[src/rtl/riscv_ifetch_pkg.sv]
// Shared fetch-stage constants: default word width, NOP encoding and the buffered fetch-entry layout.
package riscv_constants;
  localparam int          WORD_LENGTH_DEF = 32;
  localparam logic [31:0] NOP             = 32'h0000_0013;

  typedef struct packed {
    logic [31:0] pc;
    logic [31:0] inst;
    logic        misalign;
  } fetch_entry_t;
endpackage

[src/rtl/riscv_ifetch_if.sv]
// Fetch-stage bus bundle: instruction-memory req/gnt/rvalid channel plus the decode valid/ready channel.
interface riscv_ifetch_if #(parameter int WL = 32) ();
  logic          imem_req;
  logic [WL-1:0] imem_addr;
  logic          imem_gnt;
  logic          imem_rvalid;
  logic [WL-1:0] imem_rdata;
  logic          inst_valid;
  logic          inst_ready;
  logic [WL-1:0] inst;
  logic [WL-1:0] inst_pc;

  modport master (output imem_req, imem_addr, inst_valid, inst, inst_pc,
                  input  imem_gnt, imem_rvalid, imem_rdata, inst_ready);
  modport slave  (input  imem_req, imem_addr, inst_valid, inst, inst_pc,
                  output imem_gnt, imem_rvalid, imem_rdata, inst_ready);
endinterface

[src/rtl/riscv_ifetch_fifo.sv]
// Synchronous FIFO with clear; a push into a full FIFO is accepted only alongside a pop.
module riscv_ifetch_fifo #(
  parameter int WIDTH = 32,
  parameter int DEPTH = 2,
  localparam int AW = $clog2(DEPTH),
  localparam int CW = AW + 1
) (
  input  logic             clk,
  input  logic             reset,
  input  logic             clear,
  input  logic             push,
  input  logic             pop,
  input  logic [WIDTH-1:0] din,
  output logic [WIDTH-1:0] dout,
  output logic [CW-1:0]    count,
  output logic             full,
  output logic             empty
);
  logic [WIDTH-1:0] mem [DEPTH];
  logic [AW-1:0]    wp, rp;
  logic             do_push, do_pop;

  assign empty   = (count == '0);
  assign full    = (count == CW'(DEPTH));
  assign do_pop  = pop & ~empty;
  assign do_push = push & (~full | do_pop);
  assign dout    = mem[rp];

  always_ff @(posedge clk) begin
    if (reset || clear) begin
      wp    <= '0;
      rp    <= '0;
      count <= '0;
    end else begin
      if (do_push) wp <= wp + 1'b1;
      if (do_pop)  rp <= rp + 1'b1;
      count <= count + CW'(do_push) - CW'(do_pop);
    end
  end

  always_ff @(posedge clk) begin
    if (do_push && !reset && !clear) mem[wp] <= din;
  end
endmodule

[src/rtl/riscv_ifetch.sv]
// Instruction fetch: credit-limited issue to imem, in-order response capture, redirect discard.
// Optional RISCV_IFETCH_ALIGN_CHECK_EN: misaligned PCs become a NOP entry flagged inst_misalign.
module riscv_ifetch
  import riscv_constants::*;
#(
  parameter int WORD_LENGTH = WORD_LENGTH_DEF,
  parameter int DEPTH       = 2
) (
  input  logic                   clk,
  input  logic                   reset,
  input  logic [WORD_LENGTH-1:0] pc_in,
  output logic                   pc_advance,
  input  logic                   flush,
`ifdef RISCV_IFETCH_ALIGN_CHECK_EN
  output logic                   inst_misalign,
`endif
  riscv_ifetch_if.master         bus
);
  localparam int CW = $clog2(DEPTH) + 1;

  logic [CW-1:0]          outstanding, discard, aq_count, ib_count;
  logic [CW:0]            in_use;
  logic                   credit, issue, rv_ok, after_reset;
  logic                   aq_full, aq_empty, ib_full, ib_empty, ib_push, ib_pop;
  logic [WORD_LENGTH-1:0] aq_pc;
  fetch_entry_t           ib_din, head;
  logic                   mis_push;

  assign in_use = {1'b0, outstanding} + {1'b0, ib_count};
  assign credit = (in_use < (CW+1)'(DEPTH));
  // Responses with nothing outstanding (e.g. stragglers from before reset) are ignored.
  assign rv_ok  = bus.imem_rvalid & ~aq_empty;

`ifdef RISCV_IFETCH_ALIGN_CHECK_EN
  logic halt, bad_pc;
  assign bad_pc       = (pc_in[1:0] != 2'b00);
  // Wait for all real fetches to land so the marker entry stays in program order.
  assign mis_push     = bad_pc & ~halt & ~reset & ~flush & credit & (outstanding == '0);
  assign bus.imem_req = ~reset & ~flush & credit & ~bad_pc & ~halt;
  assign inst_misalign = head.misalign;

  always_ff @(posedge clk) begin
    if (reset || flush) halt <= 1'b0;
    else if (mis_push)  halt <= 1'b1;
  end
`else
  assign mis_push     = 1'b0;
  assign bus.imem_req = ~reset & ~flush & credit;
`endif

  assign bus.imem_addr = pc_in;
  assign issue         = bus.imem_req & bus.imem_gnt;
  assign pc_advance    = issue;

  assign ib_push = (rv_ok & (discard == '0) & ~flush) | mis_push;
  assign ib_pop  = bus.inst_valid & bus.inst_ready & ~flush;
  assign ib_din  = mis_push ? fetch_entry_t'{pc: pc_in, inst: NOP, misalign: 1'b1}
                            : fetch_entry_t'{pc: aq_pc, inst: bus.imem_rdata, misalign: 1'b0};

  riscv_ifetch_fifo #(.WIDTH(WORD_LENGTH), .DEPTH(DEPTH)) u_addr_q (
    .clk(clk), .reset(reset), .clear(1'b0), .push(issue), .pop(rv_ok),
    .din(pc_in), .dout(aq_pc), .count(aq_count), .full(aq_full), .empty(aq_empty)
  );

  riscv_ifetch_fifo #(.WIDTH($bits(fetch_entry_t)), .DEPTH(DEPTH)) u_inst_buf (
    .clk(clk), .reset(reset), .clear(flush), .push(ib_push), .pop(ib_pop),
    .din(ib_din), .dout(head), .count(ib_count), .full(ib_full), .empty(ib_empty)
  );

  assign bus.inst_valid = ~ib_empty;
  assign bus.inst       = head.inst;
  assign bus.inst_pc    = head.pc;

  always_ff @(posedge clk) begin
    if (reset) begin
      outstanding <= '0;
      discard     <= '0;
      after_reset <= 1'b1;
    end else begin
      outstanding <= outstanding + CW'(issue) - CW'(rv_ok);
      // Everything in flight at the redirect, minus a word landing this same edge, is stale.
      if (flush)                       discard <= outstanding - CW'(rv_ok);
      else if (rv_ok && discard != '0) discard <= discard - 1'b1;
      if (issue) after_reset <= 1'b0;
    end
  end

  always_ff @(posedge clk) begin
    if (!reset) begin
      assert (!(bus.imem_rvalid && outstanding == '0 && !after_reset))
        else $error("riscv_ifetch: imem_rvalid with no fetch outstanding");
      assert (aq_count == outstanding) else $error("riscv_ifetch: address queue out of step");
      assert (!(issue && aq_full)) else $error("riscv_ifetch: issue past credit limit");
      assert (!(ib_push && ib_full && !ib_pop)) else $error("riscv_ifetch: buffer overflow");
`ifndef RISCV_IFETCH_ALIGN_CHECK_EN
      assert (!(bus.inst_valid && head.misalign)) else $error("riscv_ifetch: stray misalign flag");
`endif
    end
  end
endmodule

[src/flat_wrapper.sv]
// flat-port wrapper written by rule: the top's interface ports become plain ports
module riscv_ifetch_flat import riscv_constants::*;
#(
  parameter int WORD_LENGTH = WORD_LENGTH_DEF,
  parameter int DEPTH       = 2
)
  (clk, reset, pc_in, pc_advance, flush, bus_imem_req, bus_imem_addr, bus_inst_valid, bus_inst, bus_inst_pc, bus_imem_gnt, bus_imem_rvalid, bus_imem_rdata, bus_inst_ready);
  riscv_ifetch_if #(.WL(32)) bus_i ();
  input  logic clk;
  input  logic reset;
  input  logic [WORD_LENGTH-1:0] pc_in;
  output logic pc_advance;
  input  logic flush;
  output wire logic [$bits(bus_i.imem_req)-1:0] bus_imem_req;
  output wire logic [$bits(bus_i.imem_addr)-1:0] bus_imem_addr;
  output wire logic [$bits(bus_i.inst_valid)-1:0] bus_inst_valid;
  output wire logic [$bits(bus_i.inst)-1:0] bus_inst;
  output wire logic [$bits(bus_i.inst_pc)-1:0] bus_inst_pc;
  input wire logic [$bits(bus_i.imem_gnt)-1:0] bus_imem_gnt;
  input wire logic [$bits(bus_i.imem_rvalid)-1:0] bus_imem_rvalid;
  input wire logic [$bits(bus_i.imem_rdata)-1:0] bus_imem_rdata;
  input wire logic [$bits(bus_i.inst_ready)-1:0] bus_inst_ready;
  assign bus_imem_req = bus_i.imem_req;
  assign bus_imem_addr = bus_i.imem_addr;
  assign bus_inst_valid = bus_i.inst_valid;
  assign bus_inst = bus_i.inst;
  assign bus_inst_pc = bus_i.inst_pc;
  assign bus_i.imem_gnt = bus_imem_gnt;
  assign bus_i.imem_rvalid = bus_imem_rvalid;
  assign bus_i.imem_rdata = bus_imem_rdata;
  assign bus_i.inst_ready = bus_inst_ready;
  riscv_ifetch #(.WORD_LENGTH(WORD_LENGTH), .DEPTH(DEPTH)) u_core (.clk(clk), .reset(reset), .pc_in(pc_in), .pc_advance(pc_advance), .flush(flush), .bus(bus_i));
endmodule
[config.mk]
export PLATFORM = ihp-sg13g2
export DESIGN_NAME = riscv_ifetch_flat
export DESIGN_NICKNAME = d
export VERILOG_FILES = /design/src/rtl/riscv_ifetch_pkg.sv /design/src/rtl/riscv_ifetch_if.sv /design/src/rtl/riscv_ifetch_fifo.sv /design/src/rtl/riscv_ifetch.sv /design/src/flat_wrapper.sv
export SDC_FILE = /design/constraint.sdc
export NUM_CORES = 1
export LEC_CHECK = 0
export BUFFER_PORTS_ARGS = -buffer_cell sg13g2_buf_2
export CAP_MARGIN = 30
export CELL_PAD_IN_SITES_DETAIL_PLACEMENT = 2
export CELL_PAD_IN_SITES_GLOBAL_PLACEMENT = 2
export CORE_MARGIN = 22
export CORE_UTILIZATION = 42
export CTS_CLUSTER_SIZE = 5
export DETAILED_ROUTE_END_ITERATION = 7
export GPL_ROUTABILITY_DRIVEN = 0
export PLACE_DENSITY_LB_ADDON = 0.25
export SLEW_MARGIN = 40
export SYNTH_ARGS = -nofsm -noshare
export SYNTH_HDL_FRONTEND = slang
export SYNTH_SLANG_ARGS = --single-unit
[constraint.sdc]
create_clock -name clk -period 1.82 [get_ports clk]
set_input_delay 0.182 -clock clk [delete_from_list [all_inputs] [get_ports clk]]
set_output_delay 0.182 -clock clk [all_outputs]
set_load 0.05 [all_outputs]
After elaboration in Yosys (flattened, before gate mapping). Memories as Yosys holds them, arrays and structs flattened. A register that Yosys moved wholly into a read port is not among the register bits. Cells that the tools add are included.

Output and inout bits: 99. Bits of input ports: 70. Memory bits (writable): 192. Register bits after elaboration: 12. Memories kept: 2. Word-level logic and storage cells: 68.

Memories: u_core.u_inst_buf.mem (words 2, width 64, rd ports 1, clocked after Yosys merged registers in 1, wr ports 1, RTL line riscv_ifetch_fifo.sv:19) `logic [WIDTH-1:0] mem [DEPTH];`; u_core.u_addr_q.mem (words 2, width 32, rd ports 1, clocked after Yosys merged registers in 1, wr ports 1, RTL line riscv_ifetch_fifo.sv:19).

Add/sub/neg operators: 13. $lt $le $gt $ge: 1. Multiplexer cells: 10. Reduce and logical (&&, ||, !) cells: 12. Equal/unequal tests: 2. Bitwise logic cells: 20.

Operators with widths (number): 1-bit bitwise AND (12); 1-bit two-way mux (8); 2-bit by 1-bit subtractor with 2-bit output (4); 2-bit by 1-bit adder with 2-bit output (3); 2-bit zero test (3); 1-bit NOT (6); 1-bit adder (second input constant) (4); 2-bit == test (second input constant) (2); 1-bit logical AND (4); 2-bit two-way mux (2); 2-bit nonzero test (2); 2-bit by 2-bit adder with 3-bit output (1); 3-bit by 2-bit < comparator with 1-bit output (second input constant) (1); 1-bit zero test (2); 1-bit OR (2); 2-bit by 1-bit subtractor with 2-bit output (second input constant) (1); 1-bit logical OR (1).

Longest topological paths before layout. Gate-level depths: netlist (run 1).

Depth after elaboration: 11. Gate-level depth with buffers: 10. Gate-level depth less buffers: 5.

Cells and area by module. A second synthesis (run 1) with hierarchy kept.

Cells, all modules: 650. Area total of the unflattened synthesis: 17291.2 µm².

By module, submodules not included: riscv_ifetch_fifo at u_core.u_inst_buf (area each 10926.3 µm², cells an instance 381, sequential area each 6613.5 µm², instances 1); riscv_ifetch_fifo at u_core.u_addr_q (area each 5631.9 µm², cells an instance 203, sequential area each 3380.2 µm², instances 1); riscv_ifetch (area each 733.0 µm², cells an instance 66, sequential area each 196.0 µm², instances 1).

Worst setup path after synthesis (run 1). Ideal clock, no wire load.

Path kind: in2reg. Start point: input port bus_imem_rvalid. End point: memory u_core.u_inst_buf.mem[0][10] in the netlist's numbering. Arrival time: 1.224 ns. Data required time: 1.702 ns. Setup time: 0.118 ns. Cell stages on the path: 10. Slack: 0.478 ns. Path buffers: 5. Cells stage by stage: buf_8 -> o21ai_1 -> buf_4 -> or4_1 -> buf_4 -> nand2b_2 -> or3_2 -> buf_16 -> buf_16 -> mux2_1.

Longest elaborated chain between the ends: 8.

Ends and longest elaborated chain: start: declaration (RTL line flat_wrapper.sv:20) `input wire logic [$bits(bus_i.imem_rvalid)-1:0] bus_imem_rvalid;`; 1-bit bitwise AND (RTL line riscv_ifetch.sv:32) `assign rv_ok = bus.imem_rvalid & ~aq_empty;`; 1-bit bitwise AND (2 in a row) (RTL line riscv_ifetch.sv:55) `assign ib_push = (rv_ok & (discard == '0) & ~flush) | mis_push;`; 1-bit bitwise AND (RTL line riscv_ifetch_fifo.sv:26) `assign do_push = push & (~full | do_pop);`; 1-bit logical AND (2 in a row) (RTL line riscv_ifetch_fifo.sv:42) `if (do_push && !reset && !clear) mem[wp] <= din;`; 1-bit two-way mux (RTL line riscv_ifetch_fifo.sv:42); 1-bit two-way mux (implied by the code) (RTL line riscv_ifetch_fifo.sv:42); end: declaration (RTL line riscv_ifetch_fifo.sv:19).

No other way between the ends.

Final worst setup path (run 1).
Start point: register u_core.u_addr_q.count[0]. End point: memory u_core.u_inst_buf.mem[1][15] in the netlist's numbering.

Longest elaborated chain between the ends: 10.

Ends and longest elaborated chain: start: declaration (RTL line riscv_ifetch_fifo.sv:15) `output logic [CW-1:0] count,`; start signal: assignment (RTL line riscv_ifetch_fifo.sv:37) `count <= count + CW'(do_push) - CW'(do_pop);`; 2-bit zero test (RTL line riscv_ifetch_fifo.sv:23) `assign empty = (count == '0);`; 1-bit NOT (RTL line riscv_ifetch.sv:32); 1-bit bitwise AND (RTL line riscv_ifetch.sv:32); 1-bit bitwise AND (2 in a row) (RTL line riscv_ifetch.sv:55); 1-bit bitwise AND (RTL line riscv_ifetch_fifo.sv:26); 1-bit logical AND (2 in a row) (RTL line riscv_ifetch_fifo.sv:42); 1-bit two-way mux (RTL line riscv_ifetch_fifo.sv:42); 1-bit two-way mux (implied by the code) (RTL line riscv_ifetch_fifo.sv:42).

No other way between the ends.

==> results of run 1 <==
## worst max-delay path: stages, from the launching register on
cell and delay, ns:
dfrbpq_1 0.23, o21ai_1 0.10, or4_1 0.25, nand2b_2 0.18
nor3_2 0.13, buf_2 0.17, buf_1 0.22, mux2_1 0.21
## cells in the final DEF (no fill, tap or decap), drive strengths merged
cell type | netlist | layout
inv | 4 | 5
a221oi | 1 | 1
or4 | 1 | 1
nor3 | 6 | 6
nand2b | 2 | 2
or2 | 2 | 2
a21oi | 6 | 6
mux2 | 289 | 289
or3 | 1 | 1
nand2 | 3 | 3
nor2b | 3 | 3
tiehi | 1 | 206
nand3b | 2 | 2
and3 | 4 | 4
o21ai | 1 | 1
buf | 71 | 283
dfrbpq | 206 | 206
nor4 | 3 | 3
nor2 | 20 | 20
xnor2 | 6 | 6
and2 | 3 | 3
xor2 | 3 | 3
## layout make-up
cell class,instances,share of cell area [%]
tie,206,6.788
timing repair buffer,225,9.342
clock inverter,1,0.02471
sequential,206,45.82
clock buffer,58,10.96
multi-input combinational,356,26.97
inverter,4,0.09885
## worst max-delay path by stage
stage | cells after the start | to
2_1_floorplan | 10 | u_core.u_inst_buf.mem[0][10]$_DFFE_PP_
3_3_place_gp | 8 | u_core.u_addr_q.mem[1][11]$_DFFE_PP_
3_5_place_dp | 8 | u_core.u_addr_q.mem[1][20]$_DFFE_PP_
4_1_cts | 7 | u_core.u_inst_buf.mem[1][15]$_DFFE_PP_
5_1_grt | 7 | u_core.u_inst_buf.mem[1][15]$_DFFE_PP_
6_report | 7 | u_core.u_inst_buf.mem[1][15]$_DFFE_PP_
## routing by layer
| layer | track usage (%) | share of wire (%) | vias up |
|---|---|---|---|
| Metal1 | - | - | 3026 |
| Metal4 | 0 | 0.16 | 0 |
| Metal2 | 17.57 | 56 | 2423 |
| Metal5 | 0 | 0 | - |
| Metal3 | 11.31 | 44 | 14 |
## Yosys cell counts (2+ instances only)
cell           number
nor3_1              4
buf_4               5
buf_1              42
dfrbpq_1          206
nor3_2              2
and3_1              4
nor2_1             20
xor2_1              3
mux2_1            285
xnor2_1             6
buf_8              16
nand3b_1            2
buf_16              7
or2_1               2
and2_1              3
a21oi_1             6
mux2_2              4
dlygate4sd2_1       3
nand2_1             3
nor4_1              2
nor2b_1             3
inv_1               4
## where the power goes
part,switching [µW],internal (µW)
Combinational,1060,789
Sequential,227,7040
Clock,1660,4200
## metrics by stage
stage / std cells / hold slack (ns) / instance area, µm² / worst slack, ns / utilization, %
3_5_place_dp: 997 / 0.3093 / 19610 / 0.1455 / 48.43
3_3_place_gp: 997 / 0.3081 / 19610 / 0.1704 / 48.43
6_report: 1056 / 0.06938 / 22030 / 0.2042 / 54.40
2_1_floorplan: 846 / 0.2894 / 18670 / 0.4778 / -
4_1_cts: 1056 / 0.04332 / 22030 / 0.1741 / 54.40
5_1_grt: 1056 / 0.03822 / 22030 / 0.05481 / 54.40
## sequential cells by signal (all words and copies together), names as in the netlist, named ones only
signal	cells
u_core.u_inst_buf.rp	1
u_core.u_inst_buf.count	2
u_core.u_addr_q.rp	1
u_core.u_inst_buf.wp	1
u_core.u_inst_buf.mem	128
u_core.u_addr_q.count	2
u_core.u_addr_q.mem	64
u_core.u_addr_q.wp	1
u_core.outstanding	2
u_core.discard	2
## cells by family after synthesis
family / share of synthesized area (%)
flip-flops: 58.72
XOR/XNOR: 0.7601
AO/OA/AOI/OAI: 0.4540
multiplexers: 30.55
buffers and inverters: 6.672
other: 0.04223
AND/OR/NAND/NOR: 2.798
==> impl_metrics.env, run 1 <==
export IMPL_port_buffers=168
export IMPL_status="completed"
export IMPL_hold_path_depth=2
export IMPL_area_delta_synth_final_pct=28.16
export IMPL_start_kind="register"
export IMPL_fin_crit_sh_pct=88.78
export IMPL_r2r_start="u_core.u_addr_q.count[0]$_SDFF_PP0_"
export IMPL_fanout_violations=0
export IMPL_hold_violations=0
export IMPL_synth_cells=641
export IMPL_cts_tree="built"
export IMPL_cts_root_buf="buf_8"
export IMPL_rsz0062_at_grt="false"
export IMPL_synthFlopType="dfrbpq_1"
export IMPL_die_w_um=246.3
export IMPL_clk_pin_slew_ns=0.02
export IMPL_antenna_found_initial=0
export IMPL_seq_area_frac_synth_pct=58.72
export IMPL_finalSetupViolations=0
export IMPL_fin_skew_ns=0.007503
export IMPL_drt_iter0_drc=126
export IMPL_max_vdd_ir_drop_uv=10390
export IMPL_cts_buffer_depth=3
export IMPL_ant_nets=0
export IMPL_vias_per_cell=5.173
export IMPL_core_area_mm2=0.04048
export IMPL_io_pins=169
export IMPL_tightestPinTransition_ns=0.2763
export IMPL_metal4WireLength_um=51
export IMPL_metal2_length_um=18010
export IMPL_arrival_ns=1.80
export IMPL_wl_metal3_um=14230
export IMPL_numCtsBuffers=51
export IMPL_grt_pass1_wl_um=49070
export IMPL_max_freq_mhz=618.9
export IMPL_crit_fanout=7
export IMPL_clock_latency_ns=0.31
export IMPL_grt_pass1_vias=6481
export IMPL_leakage_uw=1.302
export IMPL_r2r_end="u_core.u_inst_buf.mem[1][15]$_DFFE_PP_"
export IMPL_holdPathEnd="u_core.u_inst_buf.mem[0][6]$_DFFE_PP_"
export IMPL_slew_violations=0
export IMPL_synth_warnings=1
export IMPL_antenna_cells=0
export IMPL_min_path_type="input pin to register"
export IMPL_seq_area_mm2=0.01009
export IMPL_hold_buffers=0
export IMPL_dieArea_mm2=0.06066
export IMPL_worstSetupStartpoint="u_core.u_addr_q.count[0]$_SDFF_PP0_"
export IMPL_period_needed_ns=1.616
export IMPL_rows=53
export IMPL_yosysUniqueCellTypes=31
export IMPL_wl_um=32300
export IMPL_layout_nets=1120
export IMPL_post_cts_setup_buffers=0
export IMPL_r2r_slack_ns=0.20
export IMPL_num_vias=5463
export IMPL_yosysTopAreaCell="dfrbpq_1"
export IMPL_firstDrtPassIters=4
export IMPL_tapCellCount=0
export IMPL_max_slew_margin_pct=88.98
export IMPL_path_class="register to register"
export IMPL_drc=0
export IMPL_dpl_hpwl_um=24720
export IMPL_synth_area_top_cells="dfrbpq_1 (59%), mux2_1 (30%), buf_8 (2.2%), buf_16 (1.8%), buf_1 (1.8%)"
export IMPL_syn_cell_area_mm2=0.01719
export IMPL_multi_input_area_mm2=0.005940
export IMPL_synth_top_area_share_pct=58.72
export IMPL_routedWlPerCell_um=30.58
export IMPL_grt_max_degree=9
export IMPL_drv_cap=0
export IMPL_start_util_pct=42.45
export IMPL_gr_usage_all_layers_pct=7.056
export IMPL_drive_above_1_share_pct=24.34
export IMPL_fin_total_pwr_uw=14970
export IMPL_cts_resized_gates=0
export IMPL_hold_start="bus_imem_rdata[6]"
export IMPL_finalSetupTns_ns=0
export IMPL_syn_mean_instance_area_um2=26.81
export IMPL_worst_r2r_cell_count=7
export IMPL_ys_seq_elements=206
export IMPL_grt_overflow=0
export IMPL_clock_sinks=206
export IMPL_die_h_um=246.3
export IMPL_cp_required_ns=2.01
export IMPL_htreeDepth=3
export IMPL_powerDensity_mw_per_mm2=679.9
export IMPL_worst_setup_path_end_kind="register"
export IMPL_nFillCells=2267
(Power assumes the default switching activity.)
==> run 2, diff against run 1 <==
==> constraint.sdc (replaced) <==
create_clock -name clk -period 1.82 [get_ports clk]
set_input_delay 0.182 -clock clk [delete_from_list [all_inputs] [get_ports clk]]
set_output_delay 0.182 -clock clk [all_outputs]
set_load 0.1 [all_outputs]
==> run 2 against run 1 <==
- die area stayed put
- critical path depth is the same
- register-to-register slack about the same
- wire length grew 1.4%
- clock skew rose by 0.0016 ns
- count of clock-buffer cells in the layout unchanged
- non-clock buffer count unchanged
- worst hold slack worse by 0.0018 ns
- maximum frequency is 0.53% higher
- sequential share of layout area is 1.5 points lower
- via count rose by 0.31%
- first-iteration DRC count increased by 35%
- critical endpoint is now u_core.u_inst_buf.mem[1][52]$_DFFE_PP_
- largest cell class unchanged
==> impl_metrics.env, run 2 (same netlist as run 1, synthesis figures left out) <==
export IMPL_status="completed"
export IMPL_ant_nets=0
export IMPL_place_inst=997
export IMPL_max_freq_mhz=622.2
export IMPL_tightestPinTransition_ns=0.2611
export IMPL_metal4WireLength_um=52
export IMPL_fanout_violations=0
export IMPL_finalSetupViolations=0
export IMPL_dieArea_mm2=0.06066
export IMPL_die_w_um=246.3
export IMPL_rsz0062_at_grt="false"
export IMPL_period_needed_ns=1.607
export IMPL_io_pins=169
export IMPL_port_buffers=168
export IMPL_routedWlPerCell_um=31.02
export IMPL_arrival_ns=1.79
export IMPL_cp_required_ns=2.00
export IMPL_htreeDepth=3
export IMPL_largest_reg_flops=128
export IMPL_regMostFlops="u_core.u_inst_buf.mem"
export IMPL_max_vdd_ir_drop_uv=10680
export IMPL_min_path_type="input pin to register"
export IMPL_crit_fanout=8
export IMPL_tapCellCount=0
export IMPL_slew_violations=0
export IMPL_cp_buffers_inverters=2
export IMPL_firstDrtPassIters=4
export IMPL_grt_overflow=0
export IMPL_metal2_length_um=18150
export IMPL_cpLargestDelayFamily="simple AND/OR/NAND/NOR gates"
export IMPL_area_delta_synth_final_pct=32.36
export IMPL_clk_pin_slew_ns=0.02
export IMPL_fin_skew_ns=0.009142
export IMPL_max_slew_margin_pct=89.59
export IMPL_post_place_ws_ns=0.1612
export IMPL_numCtsBuffers=51
export IMPL_fin_total_pwr_uw=15970
export IMPL_drc=0
export IMPL_clock_sinks=206
export IMPL_final_common_cell="mux2_1"
export IMPL_layout_nets=1120
export IMPL_fin_crit_sh_pct=88.31
export IMPL_num_vias=5480
export IMPL_antenna_cells=0
export IMPL_vias_per_cell=5.189
export IMPL_wl_um=32760
export IMPL_dpl_hpwl_um=24760
export IMPL_antenna_found_initial=0
export IMPL_cts_tree="built"
export IMPL_start_util_pct=42.45
export IMPL_finalSetupTns_ns=0
export IMPL_drv_cap=0
export IMPL_drt_iter0_drc=170
export IMPL_final_util_pct=56.19
export IMPL_worst_setup_path_end_kind="register"
export IMPL_crit_slowest_cell="or4_1"
export IMPL_die_h_um=246.3
export IMPL_clock_latency_ns=0.31
export IMPL_gr_usage_all_layers_pct=7.075
export IMPL_rows=53
export IMPL_top_regs="u_core.u_inst_buf.mem: 128 flops, u_core.u_addr_q.mem: 64 flops"
export IMPL_cts_buffer_depth=3
export IMPL_powerDensity_mw_per_mm2=702.0
export IMPL_post_cts_setup_buffers=0
export IMPL_grt_max_degree=9
export IMPL_core_area_mm2=0.04048
export IMPL_start_kind="register"
export IMPL_instances_no_fill=1056
export IMPL_path_cells="o21ai_1, or4_1, nand2b_2, nor3_2, buf_2, buf_1, mux2_1"
export IMPL_critical_path_max_stage_delay_ns=0.25
export IMPL_cts_resized_gates=0
export IMPL_wl_metal3_um=14550
export IMPL_fin_ws_ns=0.2127
export IMPL_grt_pass1_wl_um=49180
export IMPL_layout_common_cells="mux2_1 (285), dfrbpq_1 (206), tiehi (206), buf_2 (163), buf_16 (68)"
export IMPL_path_class="register to register"
export IMPL_leakage_uw=1.297
export IMPL_grt_pass1_vias=6554
export IMPL_hold_buffers=0
export IMPL_drive_above_1_share_pct=24.24
export IMPL_hold_violations=0
export IMPL_cts_root_buf="buf_8"
==> run 2: changes by cell type in the layout (fill, tap and decap cells not counted) <==
cell    previous run  this run
buf_1             35        36
buf_16            48        68
buf_2            182       163
buf_4              4         1
buf_8             14        15
==> run 2: worst paths after layout <==
path | from | cells past startpoint | slack [ns] | to
worst max register to register | u_core.u_addr_q.count[0]$_SDFF_PP0_ | 7 | 0.21 | u_core.u_inst_buf.mem[1][52]$_DFFE_PP_
worst max-delay path | u_core.u_addr_q.count[0]$_SDFF_PP0_ | 7 | 0.21 | u_core.u_inst_buf.mem[1][52]$_DFFE_PP_
worst min register to register | u_core.u_addr_q.mem[1][18]$_DFFE_PP_ | 1 | 0.31 | u_core.u_addr_q.mem[1][18]$_DFFE_PP_
worst min-delay path | bus_imem_rdata[15] | 2 | 0.07 | u_core.u_inst_buf.mem[1][15]$_DFFE_PP_
==> run 2: where the power goes <==
group | switching (µW) | internal (µW)
Combinational | 1750 | 1080
Sequential | 228 | 7040
Clock | 1660 | 4200
==> run 2: area by class of cell <==
cell class / instances / area [µm²]
Multi-Input combinational cell: 356 / 5940
Sequential cell: 206 / 10090
Timing Repair Buffer: 225 / 2780
Tie cell: 206 / 1495
Clock inverter: 1 / 5.443
Inverter: 4 / 21.77
Clock buffer: 58 / 2413
Fill cell: 2165 / 17740
==> run 2: through the flow <==
step | instance area (µm²) | hold slack, ns
2_1_floorplan | 18670 | 0.2894
3_3_place_gp | 20330 | 0.3079
3_5_place_dp | 20330 | 0.3100
4_1_cts | 22750 | 0.03928
5_1_grt | 22750 | 0.03129
6_report | 22750 | 0.06759
==> run 2: routing by layer <==
| layer | vias up | part of all wire, % | global-route usage, % |
|---|---|---|---|
| Metal2 | 2451 | 55 | 17.44 |
| Metal1 | 3023 | - | - |
| Metal4 | 0 | 0.16 | 0 |
| Metal5 | - | 0 | 0 |
| Metal3 | 6 | 44 | 11.49 |
==> run 3, diff against run 2 <==
--- a/config.mk
+++ b/config.mk
@@ -5,12 +5,13 @@
 export SDC_FILE = /design/constraint.sdc
 export NUM_CORES = 1
 export LEC_CHECK = 0
+export ABC_AREA = 1
 export BUFFER_PORTS_ARGS = -buffer_cell sg13g2_buf_2
 export CAP_MARGIN = 30
 export CELL_PAD_IN_SITES_DETAIL_PLACEMENT = 2
 export CELL_PAD_IN_SITES_GLOBAL_PLACEMENT = 2
 export CORE_MARGIN = 22
-export CORE_UTILIZATION = 42
+export CORE_UTILIZATION = 38
 export CTS_CLUSTER_SIZE = 5
 export DETAILED_ROUTE_END_ITERATION = 7
 export GPL_ROUTABILITY_DRIVEN = 0
==> run 3 against run 2 <==
- worst setup slack worse by 0.016 ns
- clock skew decreased by 0.0028 ns
- utilization down 6.0 points
- flip-flop and latch count did not move
- non-clock buffer count grew 31
- first-iteration DRC count up 48%
- worst hold slack lost 0.016 ns
- critical path depth decreased by 3
- total power rose by 18%
- critical path type is now register to output port
==> impl_metrics.env, run 3 <==
export IMPL_cpMostUsedCell="buf_2"
export IMPL_cp_required_ns=1.64
export IMPL_leakage_uw=1.532
export IMPL_path_cells="buf_2, buf_1, mux2_1, buf_2"
export IMPL_slew_violations=0
export IMPL_gr_usage_all_layers_pct=7.307
export IMPL_fin_crit_sh_pct=89.19
export IMPL_drv_cap=0
export IMPL_layout_nets=1455
export IMPL_path_class="register to output port"
export IMPL_tapCellCount=0
export IMPL_yosysMostFrequentCell="dfrbpq_1"
export IMPL_crit_fanout=8
export IMPL_holdPathEnd="u_core.discard[0]$_SDFFE_PP0P_"
export IMPL_top_regs="u_core.u_inst_buf.mem: 128 flops, u_core.u_addr_q.mem: 64 flops"
export IMPL_finalSetupViolations=0
export IMPL_max_slew_margin_pct=88.73
export IMPL_dpl_hpwl_um=27880
export IMPL_clock_sinks=206
export IMPL_synth_top_area_share_pct=58.54
export IMPL_antenna_cells=0
export IMPL_metal4WireLength_um=57
export IMPL_crit_slowest_cell="dfrbpq_2"
export IMPL_nFillCells=2753
export IMPL_die_h_um=257
export IMPL_hold_path_depth=2
export IMPL_synth_warnings=1
export IMPL_wl_metal3_um=15100
export IMPL_synth_area_top_cells="dfrbpq_1 (59%), mux2_1 (10%), o21ai_1 (8.8%), nand2_1 (7.6%), inv_1 (3.4%)"
export IMPL_area_delta_synth_final_pct=30.99
export IMPL_grt_max_degree=9
export IMPL_routedWlPerCell_um=25.97
export IMPL_dieArea_mm2=0.06605
export IMPL_drt_iter0_drc=251
export IMPL_ant_nets=0
export IMPL_io_pins=169
export IMPL_fin_skew_ns=0.006387
export IMPL_grt_overflow=0
export IMPL_synth_cells=958
export IMPL_vias_per_cell=5.096
export IMPL_seq_area_frac_synth_pct=58.54
export IMPL_finalSetupTns_ns=0
export IMPL_cts_tree="built"
export IMPL_grt_pass1_wl_um=56570
export IMPL_critical_path_max_stage_delay_ns=0.27
export IMPL_arrival_ns=1.44
export IMPL_hold_violations=0
export IMPL_layout_common_cells="tiehi (206), dfrbpq_1 (205), nand2_1 (180), buf_2 (176), o21ai_1 (167)"
export IMPL_r2r_start="u_core.u_inst_buf.count[0]$_SDFF_PP0_"
export IMPL_r2r_slack_ns=0.31
export IMPL_core_area_mm2=0.04501
export IMPL_period_needed_ns=1.623
export IMPL_max_vdd_ir_drop_uv=11290
export IMPL_synthTopCellsByCount="dfrbpq_1 (206), nand2_1 (180), o21ai_1 (167)"
export IMPL_worst_setup_path_end_kind="output port"
export IMPL_tightestPinTransition_ns=0.2827
export IMPL_start_kind="register"
export IMPL_grt_pass1_vias=8165
export IMPL_clock_latency_ns=0.31
export IMPL_wl_um=36130
export IMPL_max_freq_mhz=616.1
export IMPL_rsz0062_at_grt="false"
export IMPL_design_area_mm2=0.02258
export IMPL_clk_pin_slew_ns=0.02
export IMPL_ys_seq_elements=206
export IMPL_yosysTopAreaCell="dfrbpq_1"
export IMPL_yosysUniqueCellTypes=26
export IMPL_start_util_pct=38.30
export IMPL_antenna_found_initial=0
export IMPL_postPlaceCellArea_mm2=0.02016
export IMPL_port_buffers=168
export IMPL_cts_root_buf="buf_8"
export IMPL_htreeDepth=3
export IMPL_status="completed"
export IMPL_num_vias=7089
export IMPL_die_w_um=257
export IMPL_syn_mean_instance_area_um2=18.00
export IMPL_final_common_cell="tiehi"
export IMPL_powerDensity_mw_per_mm2=836.3
export IMPL_rows=56
export IMPL_numCtsBuffers=51
export IMPL_min_path_type="input pin to register"
export IMPL_metal2_length_um=20970
export IMPL_cts_buffer_depth=3
export IMPL_largest_reg_flops=128
export IMPL_drc=0
export IMPL_regMostFlops="u_core.u_inst_buf.mem"
export IMPL_syn_cell_area_mm2=0.01724
export IMPL_synthFlopType="dfrbpq_1"
export IMPL_drive_above_1_share_pct=18.48
export IMPL_r2r_end="u_core.u_inst_buf.mem[0][2]$_DFFE_PP_"
export IMPL_hold_start="reset"
export IMPL_place_inst=1332
export IMPL_worst_r2r_cell_count=11
export IMPL_fanout_violations=0
export IMPL_firstDrtPassIters=5
export IMPL_instances_no_fill=1391
run 3: cell types whose count changed after synthesis, sizes merged, moves of 4 or more:
cell and change:
nor2 +22, and3 -4, inv +104, a21oi +33
mux2 -193, nand2 +181, xnor2 -5, nor2b +6
buf +16, nand3 +7, o21ai +166
run 3: report_power, final:
part,internal [µW],switching (µW)
Sequential,7690,326
Clock,4200,1670
Combinational,1310,3680
Total,13200,5680
run 3: worst max-delay path by stage:
stage / slack (ns) / endpoint / startpoint / cells after the start
2_1_floorplan: 0.25 / u_core.u_inst_buf.mem[1][57]$_DFFE_PP_ / u_core.u_inst_buf.count[1]$_SDFF_PP0_ / 8
5_1_grt: 0.02 / bus_inst[1] / register / 4
4_1_cts: 0.1 / bus_inst[1] / register / 4
3_5_place_dp: 0.27 / u_core.u_inst_buf.mem[0][10]$_DFFE_PP_ / flush / 11
3_3_place_gp: 0.31 / u_core.u_inst_buf.mem[0][2]$_DFFE_PP_ / flush / 11
6_report: 0.20 / bus_inst[1] / register / 4
run 3: timing repair:
item | in CTS | in global routing
hold buffers | 0 | 0
endpoints found under the setup margin | 8 | 0
setup buffers | 0 | 0
gates resized for setup | 1 | 0
run 3: area by class of cell:
class                      instances  area [µm²]  area share [%]
sequential                       206       10090           44.69
multi-input combinational        556        5579           24.70
clock buffer                      58        2413           10.69
timing repair buffer             256        2410           10.67
tie                              206        1495           6.620
inverter                         108       587.9           2.603
clock inverter                     1       5.443         0.02410
run 3: layer usage:
layer / vias up / global-route usage (%) / share of wire [%]
Metal4: 0 / 0 / 0.16
Metal3: 18 / 11.07 / 42
Metal2: 3167 / 19.02 / 58
Metal5: - / 0 / 0
Metal1: 3904 / - / -
run 3: kinds of logic after synthesis:
kind of cell	count (synthesis)	synth area share, %
compound gates	207	10.91
xor+xnor	2	0.1684
buf+inv	195	9.103
flops	206	58.54
mux	96	10.10
other cells	1	0.04210
simple gates	251	11.13
run 3: metrics by stage:
step           worst slack, ns  hold WS (ns)  util, %  total power, µW
2_1_floorplan           0.2485        0.2629        -            11820
3_3_place_gp            0.3119        0.2769    44.80            13010
3_5_place_dp            0.2663        0.2812    44.80            13110
4_1_cts                0.09503       0.02609    50.17            19050
5_1_grt                0.02363       0.01926    50.17            19570
6_report                0.1968       0.05202    50.17            18890
run 3: critical path: cells and delay by family (launching register included):
kind / cells / cell delay, ns
mux: 1 / 0.23
buf+inv: 3 / 0.62
flops: 1 / 0.27
